## src/rtl/decomp_pkg.sv

```systemverilog
// decomp_pkg: shared state type, default pack depth and effective-length clamp for the decompressor sequencer
package decomp_pkg;
  typedef enum logic {IDLE = 1'b0, EXPAND = 1'b1} state_t;
  localparam int MAX_PACK_DEF = 4;
  function automatic int eff_len(input logic encode, input int pack_len, input int max_pack);
    return !encode ? 1 : pack_len == 0 ? 1 : pack_len > max_pack ? max_pack : pack_len;
  endfunction
endpackage

```

## src/rtl/decomp_seq_ctrl_if.sv

```systemverilog
// decomp_seq_ctrl_if: CPU-request inputs and datapath-control outputs of the sequencer; master drives requests, slave is the sequencer
interface decomp_seq_ctrl_if #(
  parameter int MAX_PACK = decomp_pkg::MAX_PACK_DEF,
  parameter int CNT_W = $clog2(MAX_PACK + 1)
);
  localparam int SLOT_W = $clog2(MAX_PACK);
  logic pc_req;
  logic branch;
  logic encode;
  logic [CNT_W-1:0] pack_len;
  logic branch_mux;
  logic pc_adv;
  logic in_load;
  logic table_sel;
  logic [SLOT_W-1:0] slot_sel;
  logic instr_valid;
  logic cached;
  modport master (
    output pc_req, branch, encode, pack_len,
    input branch_mux, pc_adv, in_load, table_sel, slot_sel, instr_valid, cached
  );
  modport slave (
    input pc_req, branch, encode, pack_len,
    output branch_mux, pc_adv, in_load, table_sel, slot_sel, instr_valid, cached
  );
endinterface

```

## src/rtl/flopr.sv

```systemverilog
// flopr: enabled flop with synchronous active-high reset to a given value (clk, reset, rst_val, en, d -> q)
module flopr #(
  parameter int W = 1
) (
  input  logic         clk,
  input  logic         reset,
  input  logic [W-1:0] rst_val,
  input  logic         en,
  input  logic [W-1:0] d,
  output logic [W-1:0] q
);
  always_ff @(posedge clk)
    q <= reset ? rst_val : en ? d : q;
endmodule

```

## src/rtl/decomp_seq_ctrl.sv

```systemverilog
// decomp_seq_ctrl: releases one expanded instruction per pc_req from words of up to MAX_PACK slots (clk, reset, bus=slave control interface)
module decomp_seq_ctrl
  import decomp_pkg::*;
#(
  parameter int MAX_PACK = MAX_PACK_DEF,
  parameter int CNT_W = $clog2(MAX_PACK + 1)
) (
  input  logic                 clk,
  input  logic                 reset,
  decomp_seq_ctrl_if.slave     bus
);
  localparam int SLOT_W = $clog2(MAX_PACK);
  logic              r_state_q;
  state_t            w_state;
  logic [SLOT_W-1:0] r_slot;
  logic [CNT_W-1:0]  r_len;
  state_t            w_n_state;
  logic [SLOT_W-1:0] w_n_slot;
  logic [CNT_W-1:0]  w_n_len;
  logic [CNT_W-1:0]  w_eff;
  logic              w_last;
  logic              w_multi;
  logic              w_en;
  assign w_state = state_t'(r_state_q);
  assign w_eff   = CNT_W'(eff_len(bus.encode, int'(bus.pack_len), MAX_PACK));
  assign w_multi = w_eff > CNT_W'(1);
  assign w_last  = CNT_W'(r_slot) == r_len - CNT_W'(1);
  assign w_en    = bus.branch | bus.pc_req;
  always_comb begin
    bus.branch_mux  = 1'b0;
    bus.pc_adv      = 1'b0;
    bus.in_load     = 1'b0;
    bus.instr_valid = 1'b0;
    bus.cached      = !reset && w_state == EXPAND;
    bus.table_sel   = !reset && w_state == EXPAND;
    bus.slot_sel    = (!reset && w_state == EXPAND) ? r_slot : '0;
    w_n_state       = w_state;
    w_n_slot        = r_slot;
    w_n_len         = r_len;
    if (reset) begin
      w_n_state = IDLE;
    end else if (bus.branch) begin
      bus.branch_mux = 1'b1;
      bus.pc_adv     = 1'b1;
      bus.in_load    = 1'b1;
      bus.table_sel  = 1'b0;
      bus.slot_sel   = '0;
      w_n_state      = IDLE;
      w_n_slot       = '0;
      w_n_len        = CNT_W'(1);
    end else if (bus.pc_req && w_state == IDLE) begin
      bus.instr_valid = 1'b1;
      bus.in_load     = 1'b1;
      bus.table_sel   = bus.encode;
      bus.pc_adv      = !w_multi;
      w_n_state       = w_multi ? EXPAND : IDLE;
      w_n_slot        = w_multi ? SLOT_W'(1) : '0;
      w_n_len         = w_multi ? w_eff : r_len;
    end else if (bus.pc_req) begin
      bus.instr_valid = 1'b1;
      bus.pc_adv      = w_last;
      w_n_state       = w_last ? IDLE : EXPAND;
      w_n_slot        = w_last ? '0 : r_slot + SLOT_W'(1);
    end
  end
  flopr #(.W(1)) u_state (
    .clk(clk), .reset(reset), .rst_val(1'b0), .en(w_en), .d(w_n_state), .q(r_state_q)
  );
  flopr #(.W(SLOT_W)) u_slot (
    .clk(clk), .reset(reset), .rst_val('0), .en(w_en), .d(w_n_slot), .q(r_slot)
  );
  flopr #(.W(CNT_W)) u_len (
    .clk(clk), .reset(reset), .rst_val(CNT_W'(1)), .en(w_en), .d(w_n_len), .q(r_len)
  );
endmodule

```

## src/flat_wrapper.sv

```systemverilog
// flat-port wrapper written by rule: the top's interface ports become plain ports
module decomp_seq_ctrl_flat import decomp_pkg::*;
#(
  parameter int MAX_PACK = MAX_PACK_DEF,
  parameter int CNT_W = $clog2(MAX_PACK + 1)
)
  (clk, reset, bus_pc_req, bus_branch, bus_encode, bus_pack_len, bus_branch_mux, bus_pc_adv, bus_in_load, bus_table_sel, bus_slot_sel, bus_instr_valid, bus_cached);
  decomp_seq_ctrl_if #(.MAX_PACK(MAX_PACK), .CNT_W(CNT_W)) bus_i ();
  input  logic clk;
  input  logic reset;
  input wire logic [$bits(bus_i.pc_req)-1:0] bus_pc_req;
  input wire logic [$bits(bus_i.branch)-1:0] bus_branch;
  input wire logic [$bits(bus_i.encode)-1:0] bus_encode;
  input wire logic [$bits(bus_i.pack_len)-1:0] bus_pack_len;
  output wire logic [$bits(bus_i.branch_mux)-1:0] bus_branch_mux;
  output wire logic [$bits(bus_i.pc_adv)-1:0] bus_pc_adv;
  output wire logic [$bits(bus_i.in_load)-1:0] bus_in_load;
  output wire logic [$bits(bus_i.table_sel)-1:0] bus_table_sel;
  output wire logic [$bits(bus_i.slot_sel)-1:0] bus_slot_sel;
  output wire logic [$bits(bus_i.instr_valid)-1:0] bus_instr_valid;
  output wire logic [$bits(bus_i.cached)-1:0] bus_cached;
  assign bus_i.pc_req = bus_pc_req;
  assign bus_i.branch = bus_branch;
  assign bus_i.encode = bus_encode;
  assign bus_i.pack_len = bus_pack_len;
  assign bus_branch_mux = bus_i.branch_mux;
  assign bus_pc_adv = bus_i.pc_adv;
  assign bus_in_load = bus_i.in_load;
  assign bus_table_sel = bus_i.table_sel;
  assign bus_slot_sel = bus_i.slot_sel;
  assign bus_instr_valid = bus_i.instr_valid;
  assign bus_cached = bus_i.cached;
  decomp_seq_ctrl #(.MAX_PACK(MAX_PACK), .CNT_W(CNT_W)) u_core (.clk(clk), .reset(reset), .bus(bus_i));
endmodule
```

## config.mk

```make
export PLATFORM = asap7
export DESIGN_NAME = decomp_seq_ctrl_flat
export DESIGN_NICKNAME = d
export VERILOG_FILES = /design/src/rtl/decomp_pkg.sv /design/src/rtl/decomp_seq_ctrl_if.sv /design/src/rtl/flopr.sv /design/src/rtl/decomp_seq_ctrl.sv /design/src/flat_wrapper.sv
export SDC_FILE = /design/constraint.sdc
export NUM_CORES = 1
export LEC_CHECK = 0
export ABC_AREA = 1
export BUFFER_PORTS_ARGS = -buffer_cell BUFx3_ASAP7_75t_R
export CORE_UTILIZATION = 40
export CORNER = TC
export DETAILED_ROUTE_END_ITERATION = 10
export GPL_TIMING_DRIVEN = 0
export SLEW_MARGIN = 20
export SYNTH_ARGS = -nofsm -noshare
export SYNTH_HDL_FRONTEND = slang
export SYNTH_HIERARCHICAL = 1
export SYNTH_MINIMUM_KEEP_SIZE = 0
export SYNTH_SLANG_ARGS = --single-unit
```

## constraint.sdc

```tcl
# times in ps, capacitances in fF
create_clock -name clk -period 290 [get_ports clk]
set_input_delay 0 -clock clk [delete_from_list [all_inputs] [get_ports clk]]
set_output_delay 0 -clock clk [all_outputs]
set_load 2 [all_outputs]
```

# == After elaboration in Yosys (flattened, before gate mapping) ==
# Index checks and enable logic that the tools add are counted.
# totals
reg_bits,6
in_bits,8
output_inout_bits,8
elab_cells,59
# op_classes
add_sub_neg,2
magnitude_cmp,2
eq_ne,1
n_mux,36
bitwise_logic,3
n_reduce_logical,12
# ops
op,n
1-bit two-way mux,23
3-bit two-way mux,6
2-bit two-way mux,7
4-bit AND reduction,1
2-bit nonzero test,2
4-bit nonzero test,1
2-bit by 3-bit equality test with 1-bit output,1
"3-bit by 1-bit > comparator with 1-bit output, second input constant",1
"3-bit > comparator, second input constant",1
3-bit logical NOT,1
3-bit AND reduction,1
3-bit nonzero test,1
"3-bit by 1-bit subtractor with 3-bit output, second input constant",1
"2-bit by 1-bit adder with 2-bit output, second input constant",1
1-bit logical AND,2
1-bit logical NOT,2
1-bit NOT,2
2-bit AND reduction,1
1-bit bitwise OR,1

# == Depth between registers and ports, before layout ==
# Gate-level depths: netlist (run 1).
# depth
ltp_word,9
ltp_mapped,10
mapped_depth_nobuf,10

# == By module ==
# The synthesis (run 1) kept the hierarchy.
# by_module_without_submodules
module,instances,cells_each,area_per_inst_um2,seq_area_each_um2
decomp_seq_ctrl,1,72,6.838,0.000
flopr at u_core.u_len,1,20,2.347,0.875
flopr at u_core.u_slot,1,14,1.691,0.583
flopr at u_core.u_state,1,8,0.889,0.292

# == Least setup slack after synthesis (run 1) ==
# OpenSTA, ideal clock, no wires.
# synth_path
path_kind,register to register
startpoint,register u_core.u_len.q[1]
endpoint,register u_core.u_slot.q[0]
setup_ps,20.4
t_arrival_ps,213.3
required_ps,269.6
path_slack_ps,56.4
stages_incl_launch_ff,10
path_buffers,1
period_less_slack_ps,233.6
path_cell_list,DFFHQNx1 -> INVx1 -> BUFx6f -> XOR2x2 -> AND2x2 -> OAI21x1 -> AOI21x1 -> OAI21x1 -> AOI21x1 -> NAND2x2
# synth_via
elab_chain_len,6
# synth_lines
element,line,text
"start, declared",flopr.sv:10,output logic [W-1:0] q
"start signal, assigned",flopr.sv:13,q <= reset ? rst_val : en ? d : q;
3-bit by 1-bit subtractor with 3-bit output,decomp_seq_ctrl.sv:27,assign w_last = CNT_W'(r_slot) == r_len - CNT_W'(1);
2-bit by 3-bit equality test with 1-bit output,decomp_seq_ctrl.sv:27,
2-bit two-way mux,decomp_seq_ctrl.sv:63,w_n_slot = w_last ? '0 : r_slot + SLOT_W'(1);
2-bit two-way mux,decomp_seq_ctrl.sv:59,end else if (bus.pc_req) begin
2-bit two-way mux,decomp_seq_ctrl.sv:51,end else if (bus.pc_req && w_state == IDLE) begin
2-bit two-way mux,decomp_seq_ctrl.sv:42,end else if (bus.branch) begin
"end signal, assigned",flopr.sv:13,
"end, declared",flopr.sv:10,
# No other way between the ends. The select of a mux whose other input is x is not followed.
# A chain may end at the register's enable or synchronous reset.

# == Worst setup path after layout (run 1) ==
# layout_path
startpoint,register u_core.u_state.q
endpoint,output bus_pc_adv
# layout_via
elab_chain_len,5
# layout_lines
element,line,text
"start, declared",flopr.sv:10,
"start signal, assigned",flopr.sv:13,
1-bit NOT,decomp_seq_ctrl.sv:51,
1-bit logical AND,decomp_seq_ctrl.sv:51,
1-bit two-way mux,decomp_seq_ctrl.sv:51,
1-bit two-way mux,decomp_seq_ctrl.sv:42,
1-bit two-way mux,decomp_seq_ctrl.sv:40,if (reset) begin
"end, declared",flat_wrapper.sv:16,output wire logic [$bits(bus_i.pc_adv)-1:0] bus_pc_adv;
# No other way between the ends.

==> results of run 1 <==
[metrics by stage]
step | hold WS (ps) | utilization | total power [uW] | instances
2_1_floorplan | 7.05 | - | 75.2 | 118
3_3_place_gp | 42.2 | 0.524 | 84.7 | 171
3_5_place_dp | 43.2 | 0.524 | 85.1 | 171
4_1_cts | 4.07 | 0.532 | 104 | 174
5_1_grt | 4.99 | 0.532 | 108 | 174
6_report | 4.38 | 0.532 | 103 | 174
[state kept, by name, indices dropped and copies added, names as in the netlist]
| signal | cells |
|---|---|
| u_core/u_slot/q | 2 |
| u_core/u_len/q | 3 |
| u_core/u_state/q | 1 |
[cell families (layout without fill, tap and decap cells)]
| kind of cell | after synthesis | count (layout) | synth area share |
|---|---|---|---|
| AND/OR/NAND/NOR | 50 | 50 | 0.403 |
| AO/OA/AOI/OAI | 28 | 28 | 0.275 |
| buffers and inverters | 25 | 43 | 0.125 |
| flip-flops | 6 | 6 | 0.149 |
| XOR/XNOR | 3 | 3 | 0.0409 |
| other | 2 | 6 | 0.00743 |
[layer usage]
layer	vias up	global-route usage	share of wire
M1	392	-	-
M2	451	0.0994	0.41
M3	27	0.0824	0.46
M4	18	0.00870	0.031
M5	0	0.0340	0.088
M6	0	0	0
M7	-	0	0
[power by group]
group	switching, uW	internal [uW]
Sequential	1.50	27.7
Combinational	32.1	22.8
Clock	8.61	10.5
Total	42.2	61.0
[area by class of cell]
cell class,instances,share of cell area
Sequential cell,6,0.120
Inverter,22,0.0790
Buffer,3,0.0220
Tie cell,6,0.0180
Multi-Input combinational cell,81,0.580
Timing Repair Buffer,15,0.0900
Tap cell,38,0.0760
Clock buffer,3,0.0150
[worst max-delay path by stage]
stage	depth (start not counted)	slack, ps	to
CTS	9	35	bus_pc_adv
detailed placement	9	44	u_core/u_state/q$_DFFE_PP_
floorplan	9	56	u_core/u_slot/q[0]$_DFFE_PP_
finish	9	35	bus_pc_adv
global placement	9	46	u_core/u_state/q$_DFFE_PP_
global route	9	26	bus_pc_adv
[synth_stat cells, drive strengths merged]
library cell,n
BUF,3
AO22,1
XNOR2,1
OR3,5
NOR2,12
OR2,1
AOI22,1
AOI21,11
OA21,2
NAND2,16
DFFHQN,6
TIELO,1
AND2,12
TIEHI,1
OAI21,11
NOR3,1
XOR2,2
INV,22
AND3,3
AO21,2
[worst max-delay path: cells and delay by family, from the launching register on]
kind	cells	cell delay, ps
AO/OA/AOI/OAI	2	41
buffers and inverters	4	66
flip-flops	1	58
AND/OR/NAND/NOR	3	51
==> metrics.yaml, run 1 <==
sta:
  fin_crit_ps: 255
  worstMarginPinSlew_ps: 62.0
  period_share: 0.878
  fin_ws_ps: 35.5
  slew_violations: 0
  slew_headroom: 0.806
  fmax_ghz: 3.93
  fin_worst_skew_ps: 2.05
  hold_violations: 0
  rsz0062_at_grt: "no"
  setup_viol: 0
  setup_tns_ps: 0
clock_network:
  cts.sinks: 6
  cts_max_path_buffers: 2
  cts-resized-gates: 0
  clockRootBuffer: "BUFx2"
  clk_latency_ps: 36
  cts_buffers: 3
  hold_buffers: 0
  cts.clk_slew.worst_paths_ps: 12
  cts_tree: "built"
  htree_levels: 1
  cts_setup_buffers: 0
global_route:
  grt_overflow: 0
  grt_max_degree: 16
  grt_pass1_vias: 861
  grt_pass1_wl_um: 336
  grt_usage: 0.0456
route:
  routedWlPerCell_um: 1.11
  firstDrtPassIters: 2
  wl_m2_um: 80
  route.m3.wl_um: 89
  drt_iter0_drc: 22
  drtAntennaViolNets: 0
  dr_total_vias: 888
  wl_m4_um: 6
  wirelength_um: 193
  drc_errors: 0
  viasPerCell: 5.10
die:
  start_util: 0.429
  fp-row-count: 19
  die_x_um: 7.42
  die_height_um: 7.42
  core_sq_um: 27.4
  die_area_sq_um: 55.1
  io_pins: 16
synth:
  ys_types: 26
  yosysTopAreaCell: "DFFHQNx1"
  syn_area_sq_um: 11.8
  netlist_instances: 114
  ys_top_cells_by_area: "DFFHQNx1 (15%), AOI21x1 (11%), OAI21x1 (11%)"
  synth.avg_cell_area_sq_um: 0.103
  ys_seq_elements: 6
  yosys.area.top_type_share: 0.149
  yosysSeqAreaShare: 0.149
  ys_warn_count: 36
pwr:
  powerDensity_nw_per_um2: 7080
  p_leak_uw: 0.0113
  vdd_drop_max_uv: 2650
final_layout:
  fillCellCount: 184
  mostFrequentLayoutCell: "BUFx3"
  area_delta_synth_final_pct: 23.9
  mostFrequentLayoutCells: "BUFx3 (17), INVx1 (15), NAND2x1 (13)"
  fin_nets: 146
  n_antenna_cell: 0
  seq_area_sq_um: 1.75
  fin_area_sq_um: 14.6
  multi_input_area_sq_um: 8.46
  drive_above_1_share: 0.382
setup_path:
  crit_path_start_kind: "flop"
  r2r-end: "u_core/u_len/q[0]$_DFFE_PP_"
  cp_slowest_stage_delay_ps: 58
  cp.required_ps: 290
  slowest_stage: "DFFHQNx1"
  cp.arrival_ps: 255
  rrSetupSlack_ps: 50
  crit_chain: "INVx4 -> INVx3 -> NAND2x2 -> NOR2x2 -> OA21x2 -> INVx3 -> NAND2x1 -> AOI21x1 -> BUFx3"
  cpMostUsedCell: "INVx3"
  r2r_cells: 10
  startpoint: "u_core/u_state/q$_DFFE_PP_"
  endpoint_kind: "output pin"
  reg2reg_from: "u_core/u_state/q$_DFFE_PP_"
  crit_type: "flop to output pin"
  cp_max_fo: 6
placement:
  io_buffers: 15
  place_ws_ps: 43.8
  place_hpwl_um: 170
  place.gp.congestion: 0.462
  detailed_place.area_sq_um: 14.4
worst_hold_path:
  holdPathEnd: "u_core/u_state/q$_DFFE_PP_"
  hold_path.class: "primary input to flop"
  hold_path.startpoint: "reset"
  hold_depth: 4
outcome:
  status: "complete, no violations"
flow_run:
  maxCapViolations: 0
Note: power is estimated with default switching activity, not from simulation.
==> inputs of run 2 (changes only) <==
--- a/config.mk
+++ b/config.mk
@@ -7,7 +7,7 @@
 export LEC_CHECK = 0
 export ABC_AREA = 1
 export BUFFER_PORTS_ARGS = -buffer_cell BUFx3_ASAP7_75t_R
-export CORE_UTILIZATION = 40
+export CORE_UTILIZATION = 31
 export CORNER = TC
 export DETAILED_ROUTE_END_ITERATION = 10
 export GPL_TIMING_DRIVEN = 0
==> run 2 against run 1 <==
  * Final cell count increased by 3.4%
  * Core utilization decreased by 12 points
  * Worst setup slack improved by 2.8 ps
  * Global-route usage decreased by 0.75 points
  * Critical endpoint unchanged
  * Highest routed layer unchanged
==> metrics.yaml, run 2 (synthesis results as in run 1) <==
pwr:
  combPwrFrac: 0.534
  p_int_uw: 61.0
  p_clk_frac: 0.181
  switching_share: 0.405
  switchingPower_uw: 41.6
  pwr-share-seq: 0.285
  p_leak_uw: 0.0113
  vdd_drop_max_uv: 1160
  powerDensity_nw_per_um2: 6950
die:
  start_util: 0.325
  die_area_sq_um: 66.6
  fp-row-count: 22
  die_height_um: 8.16
  io_pins: 16
  die_x_um: 8.16
  core_sq_um: 36.2
route:
  drc_errors: 0
  routedWlPerCell_um: 1.05
  firstDrtPassIters: 2
  wirelength_um: 189
  dr_total_vias: 846
  viasPerCell: 4.70
  drtAntennaViolNets: 0
  drt_iter0_drc: 4
clock_network:
  clockRootBuffer: "BUFx2"
  cts_max_path_buffers: 2
  cts-resized-gates: 0
  cts.sinks: 6
  cts_tree: "built"
  clk_latency_ps: 35
  hold_buffers: 0
  cts_buffers: 3
  htree_levels: 1
  cts_setup_buffers: 0
  cts.clk_slew.worst_paths_ps: 12
sta:
  hold_violations: 0
  fin_ws_ps: 38.3
  slew_violations: 0
  worstMarginPinSlew_ps: 65.2
  slew_headroom: 0.796
  setup_viol: 0
  fin_crit_ps: 252
  fin_worst_skew_ps: 1.49
  setup_tns_ps: 0
  period_share: 0.868
  fmax_ghz: 3.97
  rsz0062_at_grt: "no"
worst_hold_path:
  hold_depth: 4
  hold_path.class: "primary input to flop"
  hold_path.startpoint: "reset"
  holdPathEnd: "u_core/u_state/q$_DFFE_PP_"
placement:
  detailed_place.area_sq_um: 14.5
  place_hpwl_um: 172
  place.gp.congestion: 0.457
  place_ws_ps: 45.8
  post-place-cells: 177
  io_buffers: 15
outcome:
  status: "complete, no violations"
final_layout:
  mostFrequentLayoutCells: "BUFx3 (17), INVx1 (15), NAND2x1 (13)"
  largest_reg_flops: 3
  fin_nets: 146
  drive_above_1_share: 0.382
  fin_util: 0.407
  area_delta_synth_final_pct: 25.4
  fin_area_sq_um: 14.8
  regMostFlops: "u_core/u_len/q"
  fillCellCount: 222
  n_antenna_cell: 0
  final_cells: 180
  reg_top3: "u_core/u_len/q (3), u_core/u_slot/q (2), u_core/u_state/q (1)"
  mostFrequentLayoutCell: "BUFx3"
flow_run:
  maxCapViolations: 0
setup_path:
  r2r_cells: 10
  crit_path_start_kind: "flop"
  rrSetupSlack_ps: 51
  cp_max_fo: 6
  reg2reg_from: "u_core/u_state/q$_DFFE_PP_"
  r2r-end: "u_core/u_len/q[0]$_DFFE_PP_"
  cp.required_ps: 290
  endpoint_kind: "output pin"
  cp.arrival_ps: 252
  crit_type: "flop to output pin"
global_route:
  grt_usage: 0.0381
  grt_pass1_wl_um: 327
  grt_pass1_vias: 870
  grt_max_degree: 16
  grt_overflow: 0
[run 2: cell counts in the layout (fill, tap and decap cells not counted)]
No cell type changed its count.
[run 2: power groups by stage]
stage	combinational (uW)	sequential, uW	clock [uW]
after floorplan	45.5	29.7	0
after global placement	54.6	29.8	0
after detailed placement	55.1	29.8	0
after CTS	55.3	29.3	19.1
after global routing	57.5	29.4	20.3
final	54.7	29.2	18.6
[run 2: per-stage QoR]
step	hold slack [ps]	power (uW)
2_1_floorplan	7.05	75.2
3_3_place_gp	41.6	84.4
3_5_place_dp	42.7	85.0
4_1_cts	3.83	104
5_1_grt	5.41	107
6_report	3.50	103
[run 2: worst max-delay path by stage]
stage / start / to / slack (ps)
after CTS: u_core/u_state/q$_DFFE_PP_ / bus_pc_adv / 37
final: u_core/u_state/q$_DFFE_PP_ / bus_pc_adv / 38
after global placement: u_core/u_state/q$_DFFE_PP_ / u_core/u_len/q[0]$_DFFE_PP_ / 47
after global routing: u_core/u_state/q$_DFFE_PP_ / bus_pc_adv / 27
after floorplan: u_core/u_len/q[1]$_DFFE_PP_ / u_core/u_slot/q[0]$_DFFE_PP_ / 56
after detailed placement: u_core/u_len/q[1]$_DFFE_PP_ / u_core/u_slot/q[0]$_DFFE_PP_ / 46
[run 2: layer usage]
layer	vias to the layer above	wire length [um]	GRT usage
M7	-	0	0
M6	0	0	0
M5	0	10	0.0201
M4	14	9	0.00929
M3	25	96	0.0806
M2	415	73	0.0755
M1	392	-	-
[run 2: critical path, cell delays in order, from the launching register on]
cell	delay (ps)
DFFHQNx1	59
INVx4	16
INVx3	13
NAND2x2	15
NOR2x2	18
OA21x2	33
INVx3	13
NAND2x1	15
AOI21x1	10
BUFx3	21
[run 2: layout make-up]
type / count / area, sq um / area share
Inverter: 22 / 1.15 / 0.0781
Multi-Input combinational cell: 81 / 8.46 / 0.573
Buffer: 3 / 0.321 / 0.0217
Timing Repair Buffer: 15 / 1.31 / 0.0889
Tap cell: 44 / 1.28 / 0.0870
Sequential cell: 6 / 1.75 / 0.119
Clock buffer: 3 / 0.219 / 0.0148
Tie cell: 6 / 0.262 / 0.0178
==> inputs of run 3 (changes only) <==
--- a/config.mk
+++ b/config.mk
@@ -7,10 +7,13 @@
 export LEC_CHECK = 0
 export ABC_AREA = 1
 export BUFFER_PORTS_ARGS = -buffer_cell BUFx3_ASAP7_75t_R
+export CELL_PAD_IN_SITES_DETAIL_PLACEMENT = 0
+export CELL_PAD_IN_SITES_GLOBAL_PLACEMENT = 1
 export CORE_UTILIZATION = 31
 export CORNER = TC
 export DETAILED_ROUTE_END_ITERATION = 10
 export GPL_TIMING_DRIVEN = 0
+export PLACE_DENSITY_LB_ADDON = 0.1
 export SLEW_MARGIN = 20
 export SYNTH_ARGS = -nofsm -noshare
 export SYNTH_HDL_FRONTEND = slang
==> constraint.sdc (replaced) <==
# times in ps, capacitances in fF
create_clock -name clk -period 240 [get_ports clk]
set_input_delay 0 -clock clk [delete_from_list [all_inputs] [get_ports clk]]
set_output_delay 0 -clock clk [all_outputs]
set_load 2 [all_outputs]
==> run 3 against run 2 <==
  * Via count increased by 6.4%
  * Hold slack improved by 1.2 ps
  * Combinational power increased by 29%
  * Non-clock buffer count increased by 5
  * Design area increased by 3.6%
  * Largest cell class unchanged
  * Highest routed layer unchanged
  * Global-route usage increased by 0.26 points
  * The run now ends with negative setup slack unresolved
  * First-iteration DRC count increased to 2.5 times the previous value
  * Clock power increased by 22%
  * Die area unchanged
  * Critical path depth unchanged
  * Sequential share of layout area decreased by 0.41 points
  * Critical path type unchanged
  * Register-to-register slack got worse by 49 ps
==> metrics.yaml, run 3 (synthesis results as in run 1) <==
sta:
  fmax_ghz: 4.12
  period_share: 1.01
  rsz0062_at_grt: "yes"
  fin_ws_ps: -2.88
  hold_violations: 0
  fin_worst_skew_ps: 1.52
  slew_headroom: 0.800
  slew_violations: 0
  fin_crit_ps: 243
  setup_viol: 1
  worstMarginPinSlew_ps: 63.9
final_layout:
  fillCellCount: 221
  reg_top3: "u_core/u_len/q (3), u_core/u_slot/q (2), u_core/u_state/q (1)"
  area_delta_synth_final_pct: 29.9
  n_antenna_cell: 0
  final_cells: 185
  mostFrequentLayoutCells: "BUFx3 (21), INVx1 (13), NAND2x1 (13)"
  mostFrequentLayoutCell: "BUFx3"
  fin_nets: 151
  largest_reg_flops: 3
  regMostFlops: "u_core/u_len/q"
  drive_above_1_share: 0.418
die:
  core_sq_um: 36.2
  start_util: 0.325
  die_x_um: 8.16
  die_height_um: 8.16
  io_pins: 16
  die_area_sq_um: 66.6
  fp-row-count: 22
setup_path:
  crit_path_start_kind: "flop"
  crit_end: "bus_pc_adv"
  rrSetupSlack_ps: 2
  reg2reg_from: "u_core/u_len/q[1]$_DFFE_PP_"
  endpoint_kind: "output pin"
  r2r_cells: 9
  cp.arrival_ps: 243
  crit_type: "flop to output pin"
  r2r-end: "u_core/u_slot/q[0]$_DFFE_PP_"
  startpoint: "u_core/u_len/q[1]$_DFFE_PP_"
  cp.required_ps: 240
  cp_max_fo: 7
route:
  routedWlPerCell_um: 1.14
  wirelength_um: 210
  drtAntennaViolNets: 0
  firstDrtPassIters: 2
  drt_iter0_drc: 10
  viasPerCell: 4.86
  dr_total_vias: 900
  drc_errors: 0
clock_network:
  clk_latency_ps: 35
  cts_buffers: 3
  htree_levels: 1
  cts_max_path_buffers: 2
  cts_tree: "built"
  cts.sinks: 6
  cts.clk_slew.worst_paths_ps: 12
  clockRootBuffer: "BUFx2"
outcome:
  violations: "negative setup slack"
  status: "complete, but fails checks"
global_route:
  grt_overflow: 0
  grt_max_degree: 16
  grt_usage: 0.0407
  grt_util_m4: 0.00743
  top_usage_layer: "M2"
  grt_pass1_vias: 914
  grt_pass1_wl_um: 353
  grtUsagem3: 0.0777
  use_m2: 0.0914
placement:
  place_ws_ps: -4.27
  place.gp.congestion: 0.458
  io_buffers: 15
  post-place-cells: 177
  place_hpwl_um: 179
worst_hold_path:
  hold_depth: 4
  hold_path.class: "primary input to flop"
pwr:
  p_total_uw: 129
  powerDensity_nw_per_um2: 8410
  vdd_drop_max_uv: 1380
  p_leak_uw: 0.0121
flow_run:
  maxCapViolations: 0
==> run 3: metrics by stage <==
step	hold WS (ps)	util	TNS, ps	cell area [sq um]
after global routing	6.81	0.422	-32.5	15.3
after detailed placement	43.4	0.401	-15.0	14.5
after floorplan	7.05	-	0	11.9
after global placement	43.0	0.401	-14.1	14.5
after CTS	4.09	0.412	-7.94	14.9
final	4.69	0.422	-2.88	15.3
==> run 3: worst max-delay path, stage by stage (launching register included) <==
cell	delay [ps]
DFFHQNx1	53
INVx1	13
BUFx6f	22
XOR2x2	38
NAND2x1	11
NAND2x1	13
OAI21x1	12
NAND2x1	14
AOI21x1	10
BUFx3	21
==> run 3: worst min-delay path by stage <==
| stage | start | endpoint |
|---|---|---|
| 3_3_place_gp | reset | u_core/u_state/q$_DFFE_PP_ |
| 5_1_grt | reset | u_core/u_state/q$_DFFE_PP_ |
| 3_5_place_dp | reset | u_core/u_state/q$_DFFE_PP_ |
| 4_1_cts | reset | u_core/u_state/q$_DFFE_PP_ |
| 2_1_floorplan | reset | u_core/u_state/q$_DFFE_PP_ |
| 6_report | reset | u_core/u_state/q$_DFFE_PP_ |
==> run 3: repair_timing <==
action | CTS | global route
hold buffers | 0 | 0
setup buffers | 2 | 3
endpoints found under the setup margin | 3 | 4
gates resized for setup | 0 | 3
pin swaps | 4 | 6
==> run 3: area by class of cell <==
| class | instances | area, sq um | share of cell area |
|---|---|---|---|
| Inverter | 22 | 1.18 | 0.0773 |
| Tie cell | 6 | 0.262 | 0.0172 |
| Buffer | 3 | 0.379 | 0.0248 |
| Timing Repair Buffer | 20 | 1.75 | 0.115 |
| Clock buffer | 3 | 0.219 | 0.0143 |
| Sequential cell | 6 | 1.75 | 0.115 |
| Multi-Input combinational cell | 81 | 8.46 | 0.553 |
| Tap cell | 44 | 1.28 | 0.0840 |
==> run 3: layer usage <==
layer / wire length (um) / up-vias / share of wire
M1: - / 402 / -
M2: 90 / 455 / 0.43
M3: 96 / 29 / 0.46
M4: 11 / 14 / 0.052
M5: 12 / 0 / 0.057
M6: 0 / 0 / 0
M7: 0 / - / 0
==> run 3: report_power, final <==
part	total, uW	switching, uW	internal, uW
logic	70.4	39.7	30.7
registers	35.5	2.01	33.5
clock network	22.6	9.95	12.7
